<file path="config.mk">
export PLATFORM = ihp-sg13g2
export DESIGN_NAME = costas_demod_v2
export DESIGN_NICKNAME = d
export VERILOG_FILES = /design/src/rtl/costas_pkg.sv /design/src/rtl/costas_demod_v2_nco_square.sv /design/src/rtl/costas_demod_v2.sv
export SDC_FILE = /design/constraint.sdc
export NUM_CORES = 1
export LEC_CHECK = 0
export CAP_MARGIN = 10
export CORE_MARGIN = 30
export CORE_UTILIZATION = 65
export CTS_BUF_LIST = sg13g2_buf_8
export DETAILED_ROUTE_END_ITERATION = 7
export DONT_BUFFER_PORTS = 1
export PLACE_DENSITY = 0.85
export SETUP_SLACK_MARGIN = 0.2
export SLEW_MARGIN = 0
export SYNTH_ARGS = -nofsm -noshare
export SYNTH_HDL_FRONTEND = slang
export SYNTH_HIERARCHICAL = 1
export SYNTH_SLANG_ARGS = --single-unit
</file>
<file path="constraint.sdc">
create_clock -name clk -period 5.4 [get_ports clk]
set_input_delay 0.27 -clock clk [delete_from_list [all_inputs] [get_ports clk]]
set_output_delay 0.27 -clock clk [all_outputs]
set_load 0.05 [all_outputs]
</file>
<file path="src/rtl/costas_pkg.sv">
// Shared definitions for the Costas-loop demodulator: lock FSM encoding,
// default loop gains and a generic signed saturation helper.
package costas_pkg;

    typedef enum logic [1:0] {
        SEARCH = 2'd0,
        VERIFY = 2'd1,
        LOCKED = 2'd2
    } lock_state_t;

    localparam int KP_ACQ_DEF = 5000000;
    localparam int KP_TRK_DEF = 1000000;

    function automatic logic signed [63:0] sat(input logic signed [63:0] v,
                                               input logic signed [63:0] lim_lo,
                                               input logic signed [63:0] lim_hi);
        if (v > lim_hi)      return lim_hi;
        else if (v < lim_lo) return lim_lo;
        else                 return v;
    endfunction

endpackage

</file>
<file path="src/rtl/costas_demod_v2_nco_square.sv">
// Phase-accumulator NCO producing quadrature square waves from the two
// accumulator MSBs; advances only on enabled (valid-sample) cycles.
module nco_square
    import costas_pkg::*;
#(
    parameter int PW = 32
) (
    input  logic          clk,
    input  logic          rst,
    input  logic          i_en,
    input  logic [PW-1:0] i_incr,
    output logic          o_vco_s,
    output logic          o_vco_c
);

    logic [PW-1:0] r_acc;

    always_ff @(posedge clk) begin
        if (rst)       r_acc <= '0;
        else if (i_en) r_acc <= r_acc + i_incr;
    end

    assign o_vco_s = r_acc[PW-1];
    assign o_vco_c = r_acc[PW-1] ^ r_acc[PW-2];

endmodule

</file>
<file path="src/rtl/costas_demod_v2.sv">
// Costas-loop BPSK demodulator: square-wave NCO, mixer arms with one-pole LPFs,
// bang-bang loop filter, lock FSM and DC-removed output with a 2-cycle latency.
module costas_demod_v2
    import costas_pkg::*;
#(
    parameter int DW       = 14,
    parameter int PW       = 32,
    parameter int NOM_INCR = 919123001,
    parameter int LPF_SH   = 2,
    parameter int KP_ACQ   = KP_ACQ_DEF,
    parameter int KP_TRK   = KP_TRK_DEF,
    parameter int LF_SH    = 10,
    parameter int FMAX     = 2**26,
    parameter int LOCK_CNT = 1024,
    parameter int LOSS_CNT = 256
) (
    input  logic          clk,
    input  logic          rst,
    input  logic          in_valid,
    input  logic [DW-1:0] sigin,
    output logic          out_valid,
    output logic [DW-1:0] demod_out,
    output logic [PW-1:0] freq_adj,
    output logic          locked,
    output logic [1:0]    lock_state
);

    localparam int CW = $clog2((LOCK_CNT > LOSS_CNT ? LOCK_CNT : LOSS_CNT) + 1);
    localparam logic signed [63:0] SMAX = 64'(2**(DW-1) - 1);
    localparam logic signed [63:0] SMIN = -SMAX - 64'sd1;
    localparam logic signed [63:0] FLIM = 64'(FMAX);
    localparam logic [CW-1:0]      LOCK_TH = CW'(LOCK_CNT);
    localparam logic [CW-1:0]      LOSS_TH = CW'(LOSS_CNT);

    logic                 w_vco_s, w_vco_c;
    logic [PW-1:0]        w_incr;
    logic signed [DW-1:0] w_x, w_neg, w_arm_i, w_arm_q;
    logic signed [DW-1:0] w_i_next, w_q_next, w_diff;
    logic signed [63:0]   w_abs_i, w_abs_q, w_kp, w_step;
    logic signed [PW-1:0] w_freq_next;
    logic                 w_pd, w_good;

    logic signed [DW-1:0] r_i, r_q, r_dc, r_demod;
    logic signed [PW-1:0] r_freq;
    logic                 r_v1, r_vout;

    lock_state_t          r_state, w_state_next;
    logic [CW-1:0]        r_cnt, w_cnt_next, w_cnt_inc;

    assign w_incr = PW'(NOM_INCR) + $unsigned(r_freq);

    nco_square #(.PW(PW)) u_nco (
        .clk     (clk),
        .rst     (rst),
        .i_en    (in_valid),
        .i_incr  (w_incr),
        .o_vco_s (w_vco_s),
        .o_vco_c (w_vco_c)
    );

    // Offset-binary in; negating the most negative code clips to full scale.
    assign w_x     = {~sigin[DW-1], sigin[DW-2:0]};
    assign w_neg   = DW'(sat(-64'(w_x), SMIN, SMAX));
    assign w_arm_i = w_vco_c ? w_x : w_neg;
    assign w_arm_q = w_vco_s ? w_x : w_neg;

    assign w_i_next = DW'(sat(64'(r_i) - 64'(r_i >>> LPF_SH) + 64'(w_arm_i >>> LPF_SH), SMIN, SMAX));
    assign w_q_next = DW'(sat(64'(r_q) - 64'(r_q >>> LPF_SH) + 64'(w_arm_q >>> LPF_SH), SMIN, SMAX));

    assign w_abs_i = r_i[DW-1] ? -64'(r_i) : 64'(r_i);
    assign w_abs_q = r_q[DW-1] ? -64'(r_q) : 64'(r_q);
    assign w_good  = w_abs_i >= (w_abs_q <<< 1);

    // Gain follows the registered state, so a transition affects the next sample.
    assign w_pd        = r_i[DW-1] ^ r_q[DW-1];
    assign w_kp        = (r_state == LOCKED) ? 64'(KP_TRK) : 64'(KP_ACQ);
    assign w_step      = w_pd ? w_kp : -w_kp;
    assign w_freq_next = PW'(sat(64'(r_freq) - (64'(r_freq) >>> LF_SH) + (w_step >>> LF_SH),
                                 -FLIM, FLIM));

    assign w_diff = DW'(sat(64'(r_i) - 64'(r_dc), SMIN, SMAX));

    always_ff @(posedge clk) begin
        if (rst) begin
            r_i    <= '0;
            r_q    <= '0;
            r_freq <= '0;
            r_dc   <= '0;
        end else if (in_valid) begin
            r_i    <= w_i_next;
            r_q    <= w_q_next;
            r_freq <= w_freq_next;
            if (r_i > r_dc)      r_dc <= r_dc + DW'(1);
            else if (r_i < r_dc) r_dc <= r_dc - DW'(1);
        end
    end

    always_ff @(posedge clk) begin
        if (rst) begin
            r_state <= SEARCH;
            r_cnt   <= '0;
        end else if (in_valid) begin
            r_state <= w_state_next;
            r_cnt   <= w_cnt_next;
        end
    end

    always_comb begin
        w_state_next = r_state;
        w_cnt_next   = r_cnt;
        w_cnt_inc    = (r_cnt == '1) ? r_cnt : r_cnt + CW'(1);
        case (r_state)
            SEARCH: begin
                if (w_good) begin
                    w_state_next = VERIFY;
                    w_cnt_next   = CW'(1);
                end
            end
            VERIFY: begin
                if (!w_good) begin
                    w_state_next = SEARCH;
                    w_cnt_next   = '0;
                end else if (w_cnt_inc >= LOCK_TH) begin
                    w_state_next = LOCKED;
                    w_cnt_next   = '0;
                end else begin
                    w_cnt_next   = w_cnt_inc;
                end
            end
            LOCKED: begin
                if (w_good) begin
                    w_cnt_next   = '0;
                end else if (w_cnt_inc >= LOSS_TH) begin
                    w_state_next = SEARCH;
                    w_cnt_next   = '0;
                end else begin
                    w_cnt_next   = w_cnt_inc;
                end
            end
            default: begin
                w_state_next = SEARCH;
                w_cnt_next   = '0;
            end
        endcase
    end

    // The strobe pipeline runs every cycle so latency stays fixed; data only moves with it.
    always_ff @(posedge clk) begin
        if (rst) begin
            r_v1    <= 1'b0;
            r_vout  <= 1'b0;
            r_demod <= '0;
        end else begin
            r_v1   <= in_valid;
            r_vout <= r_v1;
            if (r_v1) r_demod <= w_diff;
        end
    end

    assign out_valid  = r_vout;
    assign demod_out  = {~r_demod[DW-1], r_demod[DW-2:0]};
    assign freq_adj   = r_freq;
    assign locked     = (r_state == LOCKED);
    assign lock_state = r_state;

endmodule

</file>
# [After elaboration in Yosys (flattened, before gate mapping)]
# Index checks and enable logic that the tools add are counted.
[totals] ff_bits=135 inputBits=17 out_inout_bits=50 word_cells=88
[classes] add_sub_neg=16 order_cmp=15 eq_ne=7 n_mux=31 bitwise_logic=4 reduce_logical=5
[ops] cell="14-bit 2-to-1 mux" count=12
[ops] cell="64-bit 2-to-1 mux" count=2
[ops] cell="14-bit negator with 64-bit output" count=2
[ops] cell="11-bit 2-to-1 mux" count=6
[ops] cell="64-bit greater-or-equal comparator" count=1
[ops] cell="64-bit by 14-bit > comparator with 1-bit output (second input constant)" count=1
[ops] cell="64-bit by 14-bit < comparator with 1-bit output (second input constant)" count=1
[ops] cell="32-bit 2-to-1 mux" count=2
[ops] cell="23-bit negator with 64-bit output" count=1
[ops] cell="63-bit 2-to-1 mux" count=1
[ops] cell="14-bit negator with 63-bit output" count=1
[ops] cell="33-bit by 54-bit adder with 55-bit output" count=1
[ops] cell="55-bit by 28-bit > comparator with 1-bit output (second input constant)" count=1
[ops] cell="55-bit by 27-bit < comparator with 1-bit output (second input constant)" count=1
[ops] cell="11-bit case mux with 3 select lines" count=1
[ops] cell="32-bit by 22-bit subtractor with 33-bit output" count=1
[ops] cell="15-bit by 12-bit adder with 16-bit output" count=2
[ops] cell="30-bit by 32-bit adder with 32-bit output (first input constant)" count=1
[ops] cell="32-bit adder" count=1
[ops] cell="16-bit by 14-bit > comparator with 1-bit output (second input constant)" count=2
[ops] cell="16-bit by 14-bit < comparator with 1-bit output (second input constant)" count=2
[ops] cell="14-bit by 12-bit subtractor with 15-bit output" count=2
[ops] cell="23-bit 2-to-1 mux" count=1
[ops] cell="15-bit by 14-bit > comparator with 1-bit output (second input constant)" count=1
[ops] cell="other kinds (23)" count=31

# [Depth between registers and ports, before layout]
# Gate-level depths: netlist of the first run.
[depth] word_depth=10 mapped_depth=29 ltp_nobuf=27

# [Cells and area by module]
# The synthesis of the first run kept the hierarchy.
[by_module_without_submodules] mod="costas_demod_v2" instances=1 cells_per_inst=2249 area_each_um2=26161.3 seq_area_each_um2=4800.9
[by_module_without_submodules] mod="nco_square" instances=1 cells_per_inst=407 area_each_um2=5350.4 seq_area_each_um2=1567.6

# [Worst setup path after synthesis of the first run]
# OpenSTA, ideal clock, no wires.
[synth_timing] path_kind="flip-flop to flip-flop" start="reg r_freq[0], in the netlist freq_adj[0]" end="reg u_nco.r_acc[31]" t_arrival_ns=3.544 setup_slack_ns=1.738 stages_incl_launch_ff=30 cell_sequence="dfrbpq_1 > buf_4 > and3_1 > buf_2 > nor4_1 > nor2_1 > nand3_1 > and2_1 > nor2_1 > nor3_1 > nand2b_1 > a21oi_2 > nand3_1 > nor2b_2 > nor2_1 > nor3_1 > nor2_1 > xnor2_1 > and2_1 > a21oi_1 > o21ai_1 > nor2_1 > or2_1 > a221oi_1 > inv_1 > a221oi_1 > nor3_2 > a21oi_2 > mux2_1 > mux2_1"
[synth_between] elab_chain_len=2
[synth_lines] element="from (decl)" line_no="costas_demod_v2.sv:44" source="logic signed [PW-1:0] r_freq;"
[synth_lines] element="from (signal assigned)" line_no="costas_demod_v2.sv:92" source="r_freq <= w_freq_next;"
[synth_lines] element="30-bit by 32-bit adder with 32-bit output" line_no="costas_demod_v2.sv:50" source="assign w_incr = PW'(NOM_INCR) + $unsigned(r_freq);"
[synth_lines] element="named net w_incr[25]" line_no="costas_demod_v2.sv:36" source="logic [PW-1:0] w_incr;"
[synth_lines] element="32-bit adder" line_no="costas_demod_v2_nco_square.sv:20" source="else if (i_en) r_acc <= r_acc + i_incr;"
[synth_lines] element="to (signal assigned)" line_no="costas_demod_v2_nco_square.sv:20"
[synth_lines] element="to (decl)" line_no="costas_demod_v2_nco_square.sv:16" source="logic [PW-1:0] r_acc;"
# The timed path passes the listed nets, and every way through them passes these cells.
# A chain may end at the register's enable or synchronous reset.

# [Worst setup path in the final report of the first run]
[layout_timing] start="reg r_i[13]" end="reg r_freq[2], in the netlist freq_adj[2]"
[layout_between] elab_chain_len=6 elab_cells_between_ends=7 classes_between="add/sub: 1; order compare: 2; mux: 3; bitwise: 1"
[layout_lines] element="from (decl)" line_no="costas_demod_v2.sv:43" source="logic signed [DW-1:0] r_i, r_q, r_dc, r_demod;"
[layout_lines] element="from (signal assigned)" line_no="costas_demod_v2.sv:90" source="r_i <= w_i_next;"
[layout_lines] element="1-bit bitwise XOR (*)" line_no="costas_demod_v2.sv:75" source="assign w_pd = r_i[DW-1] ^ r_q[DW-1];"
[layout_lines] element="64-bit 2-to-1 mux (*)" line_no="costas_demod_v2.sv:77" source="assign w_step = w_pd ? w_kp : -w_kp;"
[layout_lines] element="33-bit by 54-bit adder with 55-bit output (*)" line_no="costas_demod_v2.sv:78" source="assign w_freq_next = PW'(sat(64'(r_freq) - (64'(r_freq) >>> LF_SH) + (w_step >>> LF_SH),"
[layout_lines] element="55-bit by 27-bit < comparator with 1-bit output" line_no="costas_pkg.sv:18" source="else if (v < lim_lo) return lim_lo;"
[layout_lines] element="32-bit 2-to-1 mux" line_no="costas_pkg.sv:18"
[layout_lines] element="32-bit 2-to-1 mux (*)" line_no="costas_pkg.sv:17" source="if (v > lim_hi) return lim_hi;"
# Every way passes the cells marked *; elsewhere a longest branch is shown, timed or not.

==> reports/qor.txt, run 1 <==
WP data required = 5.58 ns
main combinational cell family by area after synthesis = simple AND/OR/NAND/NOR gates
Ys Warns = 4
share of layout cells above drive strength 1 = 0.0314
post-route cell area = 31500 sq um
Leak Pwr = 1170 nW
CP Launch Type = register
pin count of the biggest net entering global routing = 93
Clock Latency Late Sink = 0.30 ns
clk slew on worst S/H paths = 0.03 ns
synth unique cells = 43
setup repair bufs after CTS = 0
die height = 280 um
Post-Route WL = 67.7 mm
Yosys reg bits = 130
Yosys top cell area share = 0.202
Avg Cell Area, Syn = 11.9 sq um
Fmax achieved = 233 MHz
die area = 78500 sq um
initial antenna violation count = 0
cells along the critical path = xnor2_1 > buf_1 > xnor2_1 > a21oi_2 > or3_1 > a221oi_1 > o21ai_1 > a22oi_1 > nand3_1 > a221oi_1 > nand3_1 > a21o_1 > nor3_1 > nor3_1 > o21ai_1 > and2_1 > buf_1 > o21ai_1
Max IR drop VDD = 7980 uV
Setup Crit Path Kind = reg2reg
Setup Skew = 0.00884 ns
largest cells by area after synthesis = dfrbpq_1 (20%), xnor2_1 (10%), nor2_1 (7.6%)
arrival time at the worst endpoint = 4.46 ns
Antenna diodes = 0
Rel. slew slack = 0.745
Vias per Instance = 6.94
final hold vios = 0
Layout fillers = 2581
CP endpoint kind = register
vias in the first global route = 16.8k
GRT Total Usage = 0.112
clk sinks = 130
cell area after synthesis = 31500 sq um
Buffers on Ports = 0
DR iter-0 viols = 1401
first-pass GRT wire length = 107 mm
H-tree Lvls = 5
Layout Nets = 2693
failing checks = max-fanout violations
CTS Buffer Depth = 3
grt ovf = 0
Setup-failing EPs final = 0
Compound-Gate Fraction of Synth Area = 0.194
cts repair resizes = 0
CTS tree = built
Main synth FF type = dfrbpq_1
DRC viols = 0
Commonest cells post-synth = nor2_1 (330), nand2_1 (258), o21ai_1 (245), xnor2_1 (224), buf_1 (199)
multiplexer area fraction after synthesis = 0.0179
area leader, netlist = dfrbpq_1
max-fanout violation count = 1
most frequent cell after synthesis = nor2_1
xor/xnor cell area share of the yosys netlist = 0.136
Period minus WS final = 4.29 ns
DP Area = 30400 sq um
hold depth = 1
wire length per cell = 25.3 um
# rows = 58
Util after Layout = 0.654
critical path fanouts, max = 8
routability cong. = 0.516
Pre-Repair DR Iteration Count = 5
maxcap violations = 0
Vias = 18.6k
area occupied by registers = 6370 sq um
DRT antenna net count = 0
sum of negative setup slack = 0 ns
Crit path largest cell delay = 0.35 ns
post-synthesis simple-gate area fraction = 0.327
Final Cycle Share = 0.794
RSZ-0062 raised after global routing = no
most frequent CP cell = o21ai_1
Core Region = 48200 sq um
sequential share of the synthesized area = 0.202
Hold Path Class = in2reg
CTS root buf = buf_8
status = finished, violations left
IO Count = 67
hold_buf cts = 0
Slew @ Worst Pin = 0.640 ns
reg2reg path depth = 18
Die X-Extent = 280 um
DP HPWL = 52.8 mm
power per cell area = 290 nW/um^2
Initial Util = 0.654
Pins Over Slew Limit = 0
Min Hold Slack = 0.0301 ns
highest-delay cell along the critical path = o21ai_1
number of tapcells = 0
Num CTS Buffers = 49
Post-Syn Instances = 2656
multi-input combinational cell area = 21300 sq um
area delta synth->final = 0.0460%
power breakdown:
part	switching, mW	total [mW]	internal [mW]
sequential	0.318	2.04	1.72
combinational	3.72	6.07	2.35
clock	0.357	1.02	0.664
sequential cells by signal, indices dropped and copies added, names as in the netlist, 2 cells and up:
register     count
lock_state       2
u_nco/r_acc     32
freq_adj        28
r_q             14
r_demod         14
r_cnt           10
r_i             14
r_dc            14
metal layers:
layer / global-route usage / vias to the layer above / wire (um)
Metal1: - / 8982 / -
Metal2: 0.299 / 8404 / 33900
Metal3: 0.158 / 1143 / 26900
Metal4: 0.00603 / 37 / 6670
Metal5: 0 / - / 248
area by class of cell:
| class | count | share of cell area |
|---|---|---|
| repair buffers | 163 | 0.0376 |
| inverters | 91 | 0.0163 |
| tie cells | 141 | 0.0325 |
| flip-flops and latches | 130 | 0.202 |
| multi-input cells | 2100 | 0.675 |
| clock buffers | 49 | 0.0367 |
| clock inverters | 2 | 0.000345 |
cell families after synthesis:
| logic type | after synthesis |
|---|---|
| simple gates | 1186 |
| xor+xnor | 295 |
| mux | 31 |
| flops | 130 |
| other cells | 3 |
| compound gates | 588 |
| buf+inv | 423 |
layout by cell type (no fill, tap or decap), drive strengths merged:
cell    count
a21o       44
a21oi     148
a221oi     81
a22oi      70
and2       47
and3       20
and4        8
buf       212
dfrbpq    130
inv        93
mux2       31
nand2     262
nand2b     84
nand3      85
nand3b     16
nand4      50
nor2      333
nor2b      56
nor3      104
nor4       55
o21ai     245
or2        36
or3        17
or4        13
tiehi     135
tielo       6
xnor2     224
xor2       71
stage by stage:
step | instances | setup WS (ns) | power, mW
after floorplan | 2794 | 1.74 | 7.22
after global placement | 2625 | 1.30 | 7.73
after detailed placement | 2625 | 1.19 | 7.95
after CTS | 2676 | 1.17 | 9.01
after global routing | 2676 | 0.770 | 9.77
final | 2676 | 1.11 | 9.13
worst paths after layout:
| check | startpoint | to | slack (ns) |
|---|---|---|---|
| setup / recovery | r_i[13]$_SDFFE_PP0P_ | freq_adj[2]$_SDFFE_PP0P_ | 1.11 |
| hold reg to reg | r_v1$_SDFF_PP0_ | r_demod[0]$_SDFFE_PP0P_ | 0.30 |
| hold / removal | rst | u_nco/r_acc[27]$_SDFFE_PP0P_ | 0.03 |
| setup reg to reg | r_i[13]$_SDFFE_PP0P_ | freq_adj[2]$_SDFFE_PP0P_ | 1.11 |
worst max-delay path: cells and delay by family, from the launching register on:
| kind | cells | cell delay (ns) |
|---|---|---|
| buf+inv | 2 | 0.50 |
| xor+xnor | 2 | 0.56 |
| compound gates | 8 | 1.76 |
| flops | 1 | 0.25 |
| simple gates | 6 | 1.07 |
(Power assumes the default switching activity.)
==> run 2, diff against run 1 <==
==> constraint.sdc (replaced) <==
create_clock -name clk -period 4.3 [get_ports clk]
set_input_delay 0.215 -clock clk [delete_from_list [all_inputs] [get_ports clk]]
set_output_delay 0.215 -clock clk [all_outputs]
set_load 0.05 [all_outputs]
==> reports/qor.txt, run 2 (synthesized netlist as in run 1, its figures left out) <==
multi-input combinational cell area = 21300 sq um (about the same)
CTS root buf = buf_8 (unchanged)
Layout Nets = 2716 (was 2693)
post-route insts no fill = 2699 (was 2676)
Pwr Total = 11.5 mW (was 9.13 mW)
sum of negative setup slack = 0 ns (unchanged)
highest-delay cell along the critical path = xnor2_1 (was o21ai_1)
Vias = 18.6k (about the same)
GRT Total Usage = 0.110 (was 0.112)
IO Count = 67 (unchanged)
clk sinks = 130 (unchanged)
critical path fanouts, max = 8 (unchanged)
Pins Over Slew Limit = 0 (unchanged)
Pre-Repair DR Iteration Count = 6 (was 5)
CP endpoint kind = register (unchanged)
Leak Pwr = 1160 nW (was 1170 nW)
Util after Layout = 0.659 (was 0.654)
Min Hold Slack = -0.0225 ns (was 0.0301 ns)
die area = 78500 sq um (unchanged)
H-tree Lvls = 5 (unchanged)
Layout fillers = 2600 (was 2581)
WP data required = 4.48 ns (was 5.58 ns)
CTS tree = built (unchanged)
Max IR drop VDD = 10500 uV (was 7980 uV)
global route hottest layer = Metal2 (unchanged)
# rows = 58 (unchanged)
maxcap violations = 0 (unchanged)
vias in the first global route = 16.8k (about the same)
commonest non-fill, non-tap cells in the layout = nor2_1 (327), nand2_1 (258), o21ai_1 (245) (was nor2_1 (330), nand2_1 (258), o21ai_1 (245))
Buffers on Ports = 0 (unchanged)
Clock Latency Late Sink = 0.31 ns (was 0.30 ns)
cells along the critical path = nand2b_2 > inv_8 > buf_1 > xnor2_1 > mux2_1 > a221oi_1 > or3_1 > a21oi_2 > nand3_1 > nand3_1 > a221oi_1 > nand3_1 > a21o_1 > o21ai_1 > nor3_1 > o21ai_1 > and2_1 > buf_1 > o21ai_1 (was xnor2_1 > buf_1 > xnor2_1 > a21oi_2 > or3_1 > a221oi_1 > o21ai_1 > a22oi_1 > nand3_1 > a221oi_1 > nand3_1 > a21o_1 > nor3_1 > nor3_1 > o21ai_1 > and2_1 > buf_1 > o21ai_1)
Metal3 Usage GRT = 0.157 (was 0.158)
CP Launch Type = register (unchanged)
worst path bufs/invs = 3 (was 2)
DP HPWL = 51.9 mm (was 52.8 mm)
final hold vios = 13 (was 0)
commonest non-fill, non-tap cell in the layout = nor2_1 (unchanged)
Largest Register = u_nco/r_acc (unchanged)
DRC viols = 0 (unchanged)
Hold Path Class = in2reg (unchanged)
DR iter-0 viols = 1432 (was 1401)
Final Cycle Share = 0.900 (was 0.794)
Period minus WS final = 3.87 ns (was 4.29 ns)
Crit path largest cell delay = 0.36 ns (was 0.35 ns)
grt Metal2 use = 0.290 (was 0.299)
area occupied by registers = 6370 sq um (about the same)
area delta synth->final = 0.783% (was 0.0460%)
DRT antenna net count = 0 (unchanged)
Rel. slew slack = 0.772 (was 0.745)
Top delay family on crit path = compound AO/OA/AOI/OAI gates (unchanged)
reg-to-reg slack, setup = 0.43 ns (was 1.11 ns)
number of tapcells = 0 (unchanged)
power per cell area = 362 nW/um^2 (was 290 nW/um^2)
Antenna diodes = 0 (unchanged)
pin count of the biggest net entering global routing = 89 (was 93)
clk slew on worst S/H paths = 0.03 ns (about the same)
Num CTS Buffers = 49 (unchanged)
arrival time at the worst endpoint = 4.05 ns (was 4.46 ns)
share of layout cells above drive strength 1 = 0.0359 (was 0.0314)
Setup Crit Path Kind = reg2reg (unchanged)
routability cong. = 0.517 (was 0.516)
grt ovf = 0 (unchanged)
Core Region = 48200 sq um (unchanged)
RSZ-0062 raised after global routing = yes (was no)
status = finished, violations left (unchanged)
Fmax achieved = 259 MHz (was 233 MHz)
Setup Skew = 0.00846 ns (was 0.00884 ns)
Setup-failing EPs final = 0 (unchanged)
max-fanout violation count = 1 (unchanged)
Slew @ Worst Pin = 0.571 ns (was 0.640 ns)
die height = 280 um (unchanged)
Initial Util = 0.654 (unchanged)
Post-Route WL = 66.6 mm (was 67.7 mm)
first-pass GRT wire length = 106 mm (was 107 mm)
Die X-Extent = 280 um (unchanged)
CTS Buffer Depth = 3 (unchanged)
Vias per Instance = 6.88 (was 6.94)
wire length per cell = 24.7 um (was 25.3 um)
Inst Count DP = 2637 (was 2625)
max FFs per register = 32 (unchanged)
failing checks = negative hold slack, max-fanout violations (was max-fanout violations)
Metal4 Track Usage GR = 0.00997 (was 0.00603)
initial antenna violation count = 0 (unchanged)
-- run 2: power by group --
group          switching [mW]  internal [mW]
combinational            4.65           3.00
clock                   0.444          0.834
sequential              0.397           2.16
total                    5.49           5.99
-- run 2: repair_timing --
action | in CTS | in global routing
pin swaps | 0 | 5
setup buffers | 0 | 10
endpoints found under the setup margin | 2 | 23
cloned | 0 | 0
endpoints found under the hold margin | 5 | 0
hold buffers | 1 | 0
resized for setup | 1 | 7
-- run 2: metrics by stage --
stage	setup WS (ns)	cell area [sq um]
after floorplan	0.638	32500
after CTS	0.279	31600
after global routing	0.151	31800
after detailed placement	0.191	30500
after global placement	0.398	30500
final	0.432	31800
-- run 2: area by class of cell --
type                    instances  share of cell area
multi-input cells            2100               0.671
flip-flops and latches        130               0.201
tie cells                     141              0.0322
repair buffers                186              0.0436
inverters                      91              0.0162
clock inverters                 2            0.000343
clock buffers                  49              0.0364
-- run 2: worst paths after layout --
path / endpoint / cells past startpoint / start
setup / recovery: freq_adj[18]$_SDFFE_PP0P_ / 19 / lock_state[0]$_SDFFE_PP0P_
hold / removal: u_nco/r_acc[29]$_SDFFE_PP0P_ / 1 / rst
setup reg to reg: freq_adj[18]$_SDFFE_PP0P_ / 19 / lock_state[0]$_SDFFE_PP0P_
hold reg to reg: r_demod[0]$_SDFFE_PP0P_ / 1 / r_v1$_SDFF_PP0_
-- run 2: per-layer routing --
| metal | wire length, um | up-vias |
|---|---|---|
| Metal5 | 39 | - |
| Metal4 | 6550 | 11 |
| Metal3 | 26500 | 1087 |
| Metal1 | - | 9035 |
| Metal2 | 33600 | 8435 |
==> run 3, diff against run 2 <==
--- a/config.mk
+++ b/config.mk
@@ -5,13 +5,14 @@
 export SDC_FILE = /design/constraint.sdc
 export NUM_CORES = 1
 export LEC_CHECK = 0
+export ABC_CLOCK_PERIOD_IN_PS = 4300
 export CAP_MARGIN = 10
 export CORE_MARGIN = 30
-export CORE_UTILIZATION = 65
-export CTS_BUF_LIST = sg13g2_buf_8
+export CORE_UTILIZATION = 60
+export CTS_BUF_LIST = sg13g2_buf_2 sg13g2_buf_4 sg13g2_buf_8
 export DETAILED_ROUTE_END_ITERATION = 7
 export DONT_BUFFER_PORTS = 1
-export PLACE_DENSITY = 0.85
+export PLACE_DENSITY = 0.79
 export SETUP_SLACK_MARGIN = 0.2
 export SLEW_MARGIN = 0
 export SYNTH_ARGS = -nofsm -noshare
==> reports/qor.txt, run 3 (synthesized netlist as in run 1, its figures left out) <==
Metal4 wire len = 6.37 mm (was 6.55 mm)
highest-delay cell along the critical path = xor2_1 (was xnor2_1)
Core Region = 51800 sq um (was 48200 sq um)
max-fanout violation count = 1 (unchanged)
routability cong. = 0.513 (was 0.517)
Post-Route WL = 68.8 mm (was 66.6 mm)
final hold vios = 28 (was 13)
Final Cycle Share = 0.896 (was 0.900)
WL Metal3 = 27.1 mm (was 26.5 mm)
Initial Util = 0.608 (was 0.654)
Leak Pwr = 1370 nW (was 1160 nW)
grt ovf = 0 (unchanged)
Slew @ Worst Pin = 0.831 ns (was 0.571 ns)
area delta synth->final = 0.996% (was 0.783%)
Fmax achieved = 260 MHz (was 259 MHz)
clk slew on worst S/H paths = 0.02 ns (was 0.03 ns)
Vias = 18.6k (about the same)
Top Layer Used = Metal5 (unchanged)
critical path fanouts, max = 8 (unchanged)
Layout Nets = 2723 (was 2716)
first-pass GRT wire length = 108 mm (was 106 mm)
hold depth = 1 (unchanged)
die height = 289 um (was 280 um)
reg-to-reg endpoint = freq_adj[10]$_SDFFE_PP0P_ (was freq_adj[18]$_SDFFE_PP0P_)
DRT antenna net count = 0 (unchanged)
commonest non-fill, non-tap cells in the layout = nor2_1 (330), nand2_1 (257), o21ai_1 (245) (was nor2_1 (327), nand2_1 (258), o21ai_1 (245))
Max IR drop VDD = 6150 uV (was 10500 uV)
CP endpoint kind = register (unchanged)
CP Launch Type = register (unchanged)
DRC viols = 0 (unchanged)
Vias per Instance = 6.86 (was 6.88)
Pins Over Slew Limit = 0 (unchanged)
post-route cell area = 31800 sq um (about the same)
Layout fillers = 2892 (was 2600)
reg-to-reg slack, setup = 0.45 ns (was 0.43 ns)
Rel. slew slack = 0.669 (was 0.772)
cells along the critical path = buf_1 > buf_1 > xor2_1 > mux2_1 > a21o_1 > a21o_1 > a221oi_1 > o21ai_1 > buf_2 > nand4_1 > nand4_1 > a221oi_1 > and3_1 > a221oi_1 > xnor2_1 > nand4_1 > and2_1 > buf_1 > o21ai_1 (was nand2b_2 > inv_8 > buf_1 > xnor2_1 > mux2_1 > a221oi_1 > or3_1 > a21oi_2 > nand3_1 > nand3_1 > a221oi_1 > nand3_1 > a21o_1 > o21ai_1 > nor3_1 > o21ai_1 > and2_1 > buf_1 > o21ai_1)
Pwr Total = 11.6 mW (was 11.5 mW)
DR iter-0 viols = 1595 (was 1432)
arrival time at the worst endpoint = 4.01 ns (was 4.05 ns)
CTS root buf = buf_8 (unchanged)
Die X-Extent = 289 um (was 280 um)
Min Hold Slack = -0.0116 ns (was -0.0225 ns)
IO Count = 67 (unchanged)
area occupied by registers = 6370 sq um (about the same)
DP HPWL = 53.9 mm (was 51.9 mm)
WP data required = 4.46 ns (was 4.48 ns)
Critical R2R Launch = freq_adj[10]$_SDFFE_PP0P_ (was lock_state[0]$_SDFFE_PP0P_)
max FFs per register = 32 (unchanged)
Hold Path Class = in2reg (unchanged)
number of tapcells = 0 (unchanged)
Setup Skew = 0.0109 ns (was 0.00846 ns)
power per cell area = 364 nW/um^2 (was 362 nW/um^2)
Clock Latency Late Sink = 0.31 ns (about the same)
maxcap violations = 0 (unchanged)
DP Area = 30500 sq um (about the same)
initial antenna violation count = 0 (unchanged)
commonest non-fill, non-tap cell in the layout = nor2_1 (unchanged)
Setup-failing EPs final = 0 (unchanged)
Pre-Repair DR Iteration Count = 5 (was 6)
failing checks = negative hold slack, max-fanout violations (unchanged)
status = finished, violations left (unchanged)
multi-input combinational cell area = 21300 sq um (about the same)
Setup Crit Path Kind = reg2reg (unchanged)
sum of negative setup slack = 0 ns (unchanged)
Hold Crit Start = rst (unchanged)
# rows = 60 (was 58)
wire length per cell = 25.4 um (was 24.7 um)
Buffers on Ports = 0 (unchanged)
CTS Buffer Depth = 3 (unchanged)
reg2reg path depth = 19 (unchanged)
GRT Total Usage = 0.103 (was 0.110)
Period minus WS final = 3.85 ns (was 3.87 ns)
die area = 83600 sq um (was 78500 sq um)
Hold Crit Endpoint = u_nco/r_acc[29]$_SDFFE_PP0P_ (unchanged)
Largest Register = u_nco/r_acc (unchanged)
share of layout cells above drive strength 1 = 0.0344 (was 0.0359)
H-tree Lvls = 5 (unchanged)
vias in the first global route = 16.9k (was 16.8k)
CTS tree = built (unchanged)
Crit path largest cell delay = 0.36 ns (about the same)
Num CTS Buffers = 49 (unchanged)
Antenna diodes = 0 (unchanged)
post-route Metal2 wirelength = 35.1 mm (was 33.6 mm)
pin count of the biggest net entering global routing = 92 (was 89)
clk sinks = 130 (unchanged)
RSZ-0062 raised after global routing = yes (unchanged)
run 3: layout make-up:
cell class	count	share of cell area
clock buffers	49	0.0363
clock inverters	2	0.000342
inverters	91	0.0161
multi-input cells	2100	0.669
flip-flops and latches	130	0.200
tie cells	141	0.0322
repair buffers	193	0.0462
run 3: repair_timing:
action,in CTS,in global routing
gates resized for setup,0,3
setup buffers,0,6
hold buffers,1,5
endpoints found under the hold margin,2,10
setup endpoints to repair,0,12
run 3: how the worst max path moves through the flow:
stage / slack, ns / end / from / cells after the start
2_1_floorplan: 0.64 / u_nco/r_acc[31]$_SDFFE_PP0P_ / freq_adj[0]$_SDFFE_PP0P_ / 29
3_3_place_gp: 0.54 / u_nco/r_acc[31]$_SDFFE_PP0P_ / freq_adj[6]$_SDFFE_PP0P_ / 26
3_5_place_dp: 0.42 / u_nco/r_acc[31]$_SDFFE_PP0P_ / freq_adj[2]$_SDFFE_PP0P_ / 27
4_1_cts: 0.40 / u_nco/r_acc[31]$_SDFFE_PP0P_ / freq_adj[2]$_SDFFE_PP0P_ / 27
5_1_grt: 0.19 / u_nco/r_acc[31]$_SDFFE_PP0P_ / freq_adj[0]$_SDFFE_PP0P_ / 27
6_report: 0.45 / freq_adj[10]$_SDFFE_PP0P_ / freq_adj[10]$_SDFFE_PP0P_ / 19
run 3: critical path: cells and delay by family, from the launching register on:
kind                   cells  cell delay (ns)
AO/OA/AOI/OAI              7             1.08
buffers and inverters      4             0.85
AND/OR/NAND/NOR            5             0.79
XOR/XNOR                   2             0.55
multiplexers               1             0.23
flip-flops                 1             0.20
run 3: where the power goes:
part           switching, mW  total (mW)  internal (mW)
Sequential             0.378        2.54           2.16
Clock                  0.437        1.27          0.834
Combinational           4.73        7.76           3.02
Total                   5.55        11.6           6.02
run 3: metrics by stage:
stage	cells	hold slack, ns	worst slack [ns]	utilization
after floorplan	2794	0.262	0.638	-
after global placement	2643	0.281	0.536	0.589
after detailed placement	2643	0.285	0.415	0.589
after CTS	2695	0.0130	0.405	0.611
after global routing	2706	0.0000157	0.186	0.614
final	2706	-0.0116	0.448	0.614
run 3: layer usage:
metal / global-route usage / vias to the layer above
Metal2: 0.274 / 8442
Metal1: - / 9051
Metal4: 0.00945 / 26
Metal3: 0.145 / 1056
Metal5: 0 / -
